<file path="src/rtl/uart_vga_pkg.sv">
// uart_vga_pkg: shared frame geometry defaults, pixel type and writer FSM states
package uart_vga_pkg;
    localparam int DEF_WIDTH  = 640;
    localparam int DEF_HEIGHT = 480;
    localparam int DEF_PIX_W  = 3;
    localparam int DEF_ADDR_W = 19;
    typedef logic [DEF_PIX_W-1:0] pixel_t;
    typedef enum logic [1:0] {IDLE, WRITE, LAST} wr_state_t;
endpackage

</file>
<file path="src/rtl/uart_line_writer_pos_edge.sv">
// pos_edge: registered rising-edge detect, pulse one cycle after the 0->1 sample
module pos_edge (
    input  logic clk,
    input  logic in,
    output logic out
);
    logic prev_q, prev_d, out_q, out_d;
    // next values: remember the last sample and flag a 0->1 transition
    always_comb begin
        prev_d = in;
        out_d  = in & ~prev_q;
    end
    // sample register
    always_ff @(posedge clk) begin
        prev_q <= prev_d;
        out_q  <= out_d;
    end
    assign out = out_q;
endmodule

</file>
<file path="src/rtl/uart_line_writer.sv">
// uart_line_writer: captures a received line and streams it pixel by pixel into the frame buffer.
// Define ROW_RANGE_CHECK_EN to reject rows >= HEIGHT and expose the sticky row_err output.
module uart_line_writer
    import uart_vga_pkg::*;
#(
    parameter int WIDTH  = DEF_WIDTH,
    parameter int HEIGHT = DEF_HEIGHT,
    parameter int PIX_W  = DEF_PIX_W,
    parameter int ADDR_W = DEF_ADDR_W
) (
    input  logic                   clk,
    input  logic                   rst,
    input  logic [8:0]             line_row,
    input  logic [PIX_W*WIDTH-1:0] line_data,
    input  logic                   line_done,
    input  logic                   wr_ready,
    output logic                   wr_en,
    output logic [ADDR_W-1:0]      wr_addr,
    output logic [PIX_W-1:0]       wr_data,
    output logic                   busy,
    output logic                   line_written,
    output logic                   frame_done,
    output logic                   overrun,
`ifdef ROW_RANGE_CHECK_EN
    output logic                   row_err,
`endif
    input  logic                   clr_err
);
    localparam int CW = (WIDTH > 1) ? $clog2(WIDTH) : 1;
    wr_state_t state_q, state_d;
    logic [CW-1:0] col_q, col_d;
    logic [ADDR_W-1:0] base_q, base_d;
    logic [8:0] row_q, row_d;
    logic [PIX_W*WIDTH-1:0] shadow_q, shadow_d;
    logic overrun_q, overrun_d;
    logic line_edge, start;
`ifdef ROW_RANGE_CHECK_EN
    logic row_ok, row_err_q, row_err_d;
    assign row_ok  = 32'(line_row) < 32'(HEIGHT);
    assign row_err = row_err_q;
`else
    logic row_ok;
    assign row_ok = 1'b1;
`endif

    pos_edge u_edge (.clk(clk), .in(line_done), .out(line_edge));

    assign start        = line_edge && state_q == IDLE && row_ok;
    assign wr_en        = state_q == WRITE;
    assign wr_addr      = base_q + ADDR_W'(col_q);
    assign wr_data      = shadow_q[PIX_W*col_q +: PIX_W];
    assign busy         = state_q != IDLE;
    assign line_written = state_q == LAST;
    assign frame_done   = state_q == LAST && row_q == 9'(HEIGHT-1);
    assign overrun      = overrun_q;

    // next state: capture on edge in IDLE, advance column on each accepted write, flag dropped lines
    always_comb begin
        state_d   = state_q;
        col_d     = col_q;
        base_d    = base_q;
        row_d     = row_q;
        shadow_d  = shadow_q;
        overrun_d = (overrun_q & ~clr_err) | (line_edge & (state_q != IDLE));
`ifdef ROW_RANGE_CHECK_EN
        row_err_d = (row_err_q & ~clr_err) | (line_edge & (state_q == IDLE) & ~row_ok);
`endif
        case (state_q)
            IDLE: if (start) begin
                shadow_d = line_data;
                row_d    = line_row;
                base_d   = ADDR_W'(32'(line_row) * 32'(WIDTH));
                col_d    = '0;
                state_d  = WRITE;
            end
            WRITE: if (wr_ready) begin
                col_d   = (col_q == CW'(WIDTH-1)) ? '0 : col_q + 1'b1;
                state_d = (col_q == CW'(WIDTH-1)) ? LAST : WRITE;
            end
            default: state_d = IDLE;
        endcase
    end

    // state registers with synchronous reset aborting any line in flight
    always_ff @(posedge clk) begin
        if (rst) begin
            state_q   <= IDLE;
            col_q     <= '0;
            base_q    <= '0;
            row_q     <= '0;
            shadow_q  <= '0;
            overrun_q <= 1'b0;
`ifdef ROW_RANGE_CHECK_EN
            row_err_q <= 1'b0;
`endif
        end else begin
            state_q   <= state_d;
            col_q     <= col_d;
            base_q    <= base_d;
            row_q     <= row_d;
            shadow_q  <= shadow_d;
            overrun_q <= overrun_d;
`ifdef ROW_RANGE_CHECK_EN
            row_err_q <= row_err_d;
`endif
        end
    end
endmodule

</file>
<file path="config.mk">
export PLATFORM = asap7
export DESIGN_NAME = uart_line_writer
export DESIGN_NICKNAME = d
export VERILOG_FILES = /design/src/rtl/uart_vga_pkg.sv /design/src/rtl/uart_line_writer_pos_edge.sv /design/src/rtl/uart_line_writer.sv
export SDC_FILE = /design/constraint.sdc
export NUM_CORES = 2
export LEC_CHECK = 0
export BUFFER_PORTS_ARGS = -buffer_cell BUFx2_ASAP7_75t_R
export CAP_MARGIN = 20
export CORE_AREA = 1 1 66.3 66.5
export CORNER = TC
export DETAILED_ROUTE_END_ITERATION = 16
export DIE_AREA = 0 0 67.3 67.5
export GPL_ROUTABILITY_DRIVEN = 0
export PLACE_DENSITY = 0.6
export SYNTH_ARGS = -nofsm -noshare
export SYNTH_HDL_FRONTEND = slang
export SYNTH_SLANG_ARGS = --single-unit
</file>
<file path="constraint.sdc">
# times in ps, capacitances in fF
create_clock -name clk -period 420 [get_ports clk]
set_input_delay 42 -clock clk [delete_from_list [all_inputs] [get_ports clk]]
set_output_delay 42 -clock clk [all_outputs]
set_load 2 [all_outputs]
</file>
==> out/summary.txt <==
run status -> finished with violations
failing checks -> hold timing, slew limit, setup timing
PwrDens -> 7340 nW/um^2
dpl cells -> 11800
Worst Setup SP -> col_q[0]
crit share post-route -> 167%
Hold Vio Cnt, Final -> 1911
gr ovfl total -> 0
post-synthesis area per instance -> 0.133 um^2
Tmin final -> 703 ps
switching part of the total -> 23.9%
CTS clk-pin slew, worst paths -> 16 ps
Max VDD drop -> 7.44 mV
drt first-iter violations -> 2757
Worst-Skew Late Latency -> 133 ps
Pre-Repair DR Iteration Count -> 4
Yosys top cell area share -> 45.7%
Final Max Tran Viols -> 49
Hold Crit Class -> in2reg
H-tree depth -> 3
Synth area leaders -> DFFHQNx1 (46%), AO22x1 (20%), OA211x2 (8.2%)
final setup fails -> 166
M3 routed WL -> 26700 um
Antenna Nets Post-Route -> 0
Int Pwr -> 10.5 mW
vias per cell -> 7.34
Crit path arrival time -> 661 ps
Port-buffer cells -> 1960
post-layout util -> 44.1%
Max Freq -> 1420 MHz
M4 Routed Length -> 7700 um
Post-Route WL -> 57200 um
Layout Skew -> 19.1 ps
Area Growth Syn to Fin -> 50.8%
flops & latches, synth -> 1954
Reg power frac -> 43.9%
CTS sink count -> 1954
most frequent cell after synthesis -> INVx1
die area -> 4540 um^2
CP Max Fanout -> 41
Yosys cell types -> 42
wl on M2 -> 20100 um
sequential area share after synthesis -> 45.7%
Clock Power Share -> 38.6%
Least-Margin Pin Slew -> 335 ps
hold slack final -> -33.5 ps
crit path kind -> reg2out
core area -> 4260 um^2
sw power -> 3.30 mW
Place WS -> -221 ps
row count -> 242
hold_sp -> line_row[7]
syn_nets -> 11300
largest net degree at the start of global routing -> 202
Slew headroom -> -4.56%
nets -> 18500
most common flop cell mapped by yosys -> DFFHQNx1
Total Neg Setup Slack -> -3612 ps
Non-Filler Instances -> 17400
required time worst endpoint -> 378 ps
Crit Reg-Reg Startpoint -> state_q[0]
# DRC -> 0
die width -> 67.3 um
CTS tree -> built
total track usage -> 13.7%
reg2reg end -> shadow_q[169]
RSZ-0062 raised after global routing -> yes
number of buffers created by CTS -> 113
vias -> 128000
hold path depth -> 3
post-DP HPWL -> 41900 um
fraction of registers with async set/reset -> 0%
deepest clock path buffer count -> 4
Comb power frac -> 17.5%
Post-synth top cells -> INVx1 (1955), DFFHQNx1 (1954), AO22x1 (1929)
root buf cell -> BUFx16f
first-pass GRT wire length -> 71900 um
vias in the first global route -> 98300
post-DR wirelength/cell -> 3.28 um
Hold EP -> row_q[7]
Mapped Area -> 1250 um^2
IO Pins -> 1961
fin worst setup slack -> -283 ps
share of cells above drive strength 1 -> 55.0%
CP Launch Type -> flip-flop
Initial Utilization -> 29.3%
Worst setup EP type -> output pin
total of max-cap violations -> 0
YS warnings -> 1
Worst R2R Setup Slack -> -28 ps
die height -> 67.5 um
ANT cells -> 0
Reg2Reg Depth -> 9
DR top layer -> M7
Pwr Total -> 13.8 mW
total leakage power -> 1840 nW
Gate Count Post-Synth -> 9405
Yosys top cell by area -> DFFHQNx1
-- flip-flops by register name, summed over array words and instances (netlist names) --
register and cells:
shadow_q 1920, row_q 7, base_q 12, overrun 1
u_edge.prev_q 1, col_q 10, state_q 2, u_edge.out 1
-- worst max-delay path, cell delays in order, from the launching register on --
cell      delay (ps)
DFFHQNx3          79
BUFx6f            26
BUFx12f           17
BUFx12f           28
BUFx12f           22
BUFx12f           20
NAND2x2           19
OA211x2           32
OR3x1             22
AND3x1            35
OA33x2            32
AND4x2            42
AOI211x1          17
OA211x2           37
OAI21x1           30
BUFx3             30
-- routing by layer --
layer	vias to the layer above	track usage [%]
M1	46700	-
M2	68600	30.8
M3	10900	26.2
M4	1696	5.66
M5	24	4.43
M6	10	0.0591
M7	-	0
-- cells in the final DEF, fill, tap and decap left out, types with 7 or more instances in the layout --
cell and instances:
AO21x1 185, AND3x1 101, OR3x1 214, OR5x1 88, OA21x2 41, OAI21x1 12
BUFx12f 37, XNOR2x2 18, AND2x2 23, NAND2x1 936, NOR2x1 77, OR2x2 12
AO21x2 7, BUFx16f 11, AO32x1 27, AO22x1 1929, AND4x1 14, INVx3 14
OA33x2 31, OA211x2 878, BUFx2 7276, BUFx4f 29, BUFx10 28, INVx5 8
BUFx24 120, OR4x1 15, BUFx6f 204, INVx1 1948, OAI22x1 7, BUFx3 369
DFFHQNx1 1949
-- per-stage QoR --
stage	area (um^2)	hold WS, ps
4_1_cts	1660	-92.6
5_1_grt	1880	-46.1
3_3_place_gp	1410	48.7
2_1_floorplan	1250	31.4
6_report	1880	-33.5
3_5_place_dp	1410	48.8
-- layout make-up --
type | instances | area [um^2]
clock buffer | 170 | 59.6
multi-input combinational | 4671 | 531
tap | 728 | 21.2
sequential | 1954 | 570
clock inverter | 30 | 3.95
timing repair buffer | 7913 | 609
fill | 18800 | 2380
inverter | 1956 | 85.8
-- cells by family after synthesis --
family	count (synthesis)	synth area share, %
buffers and inverters	2780	11.8
AO/OA/AOI/OAI	3139	31.3
flip-flops	1954	45.7
AND/OR/NAND/NOR	1504	10.8
XOR/XNOR	23	0.296
adder cells (fa/ha/maj)	5	0.0818
-- how the worst max path moves through the flow --
stage / endpoint / slack [ps] / cells past startpoint
after floorplan: wr_addr[18] / 1 / 11
after global placement: wr_data[2] / -221 / 11
after detailed placement: wr_data[2] / -221 / 11
after CTS: wr_data[2] / -312 / 14
after global routing: wr_data[2] / -319 / 15
final: wr_data[0] / -283 / 15
-- timing repair --
action | CTS | global route
setup endpoints to repair | 17 | 17
hold buffers | 2413 | 2905
gates cloned | 6 | 5
pin swaps | 28 | 33
setup buffers | 21 | 40
endpoints found under the hold margin | 1948 | 1943
gates resized for setup | 107 | 47
-- power groups by stage --
stage               Clock [mW]  Sequential, mW  Combinational [mW]
floorplan                    0            6.21               0.938
global placement             0            6.24                1.49
detailed placement           0            6.24                1.50
CTS                       5.31            6.06                1.89
global route              5.48            6.06                2.49
finish                    5.33            6.05                2.41
Note: power is estimated with default switching activity, not from simulation.
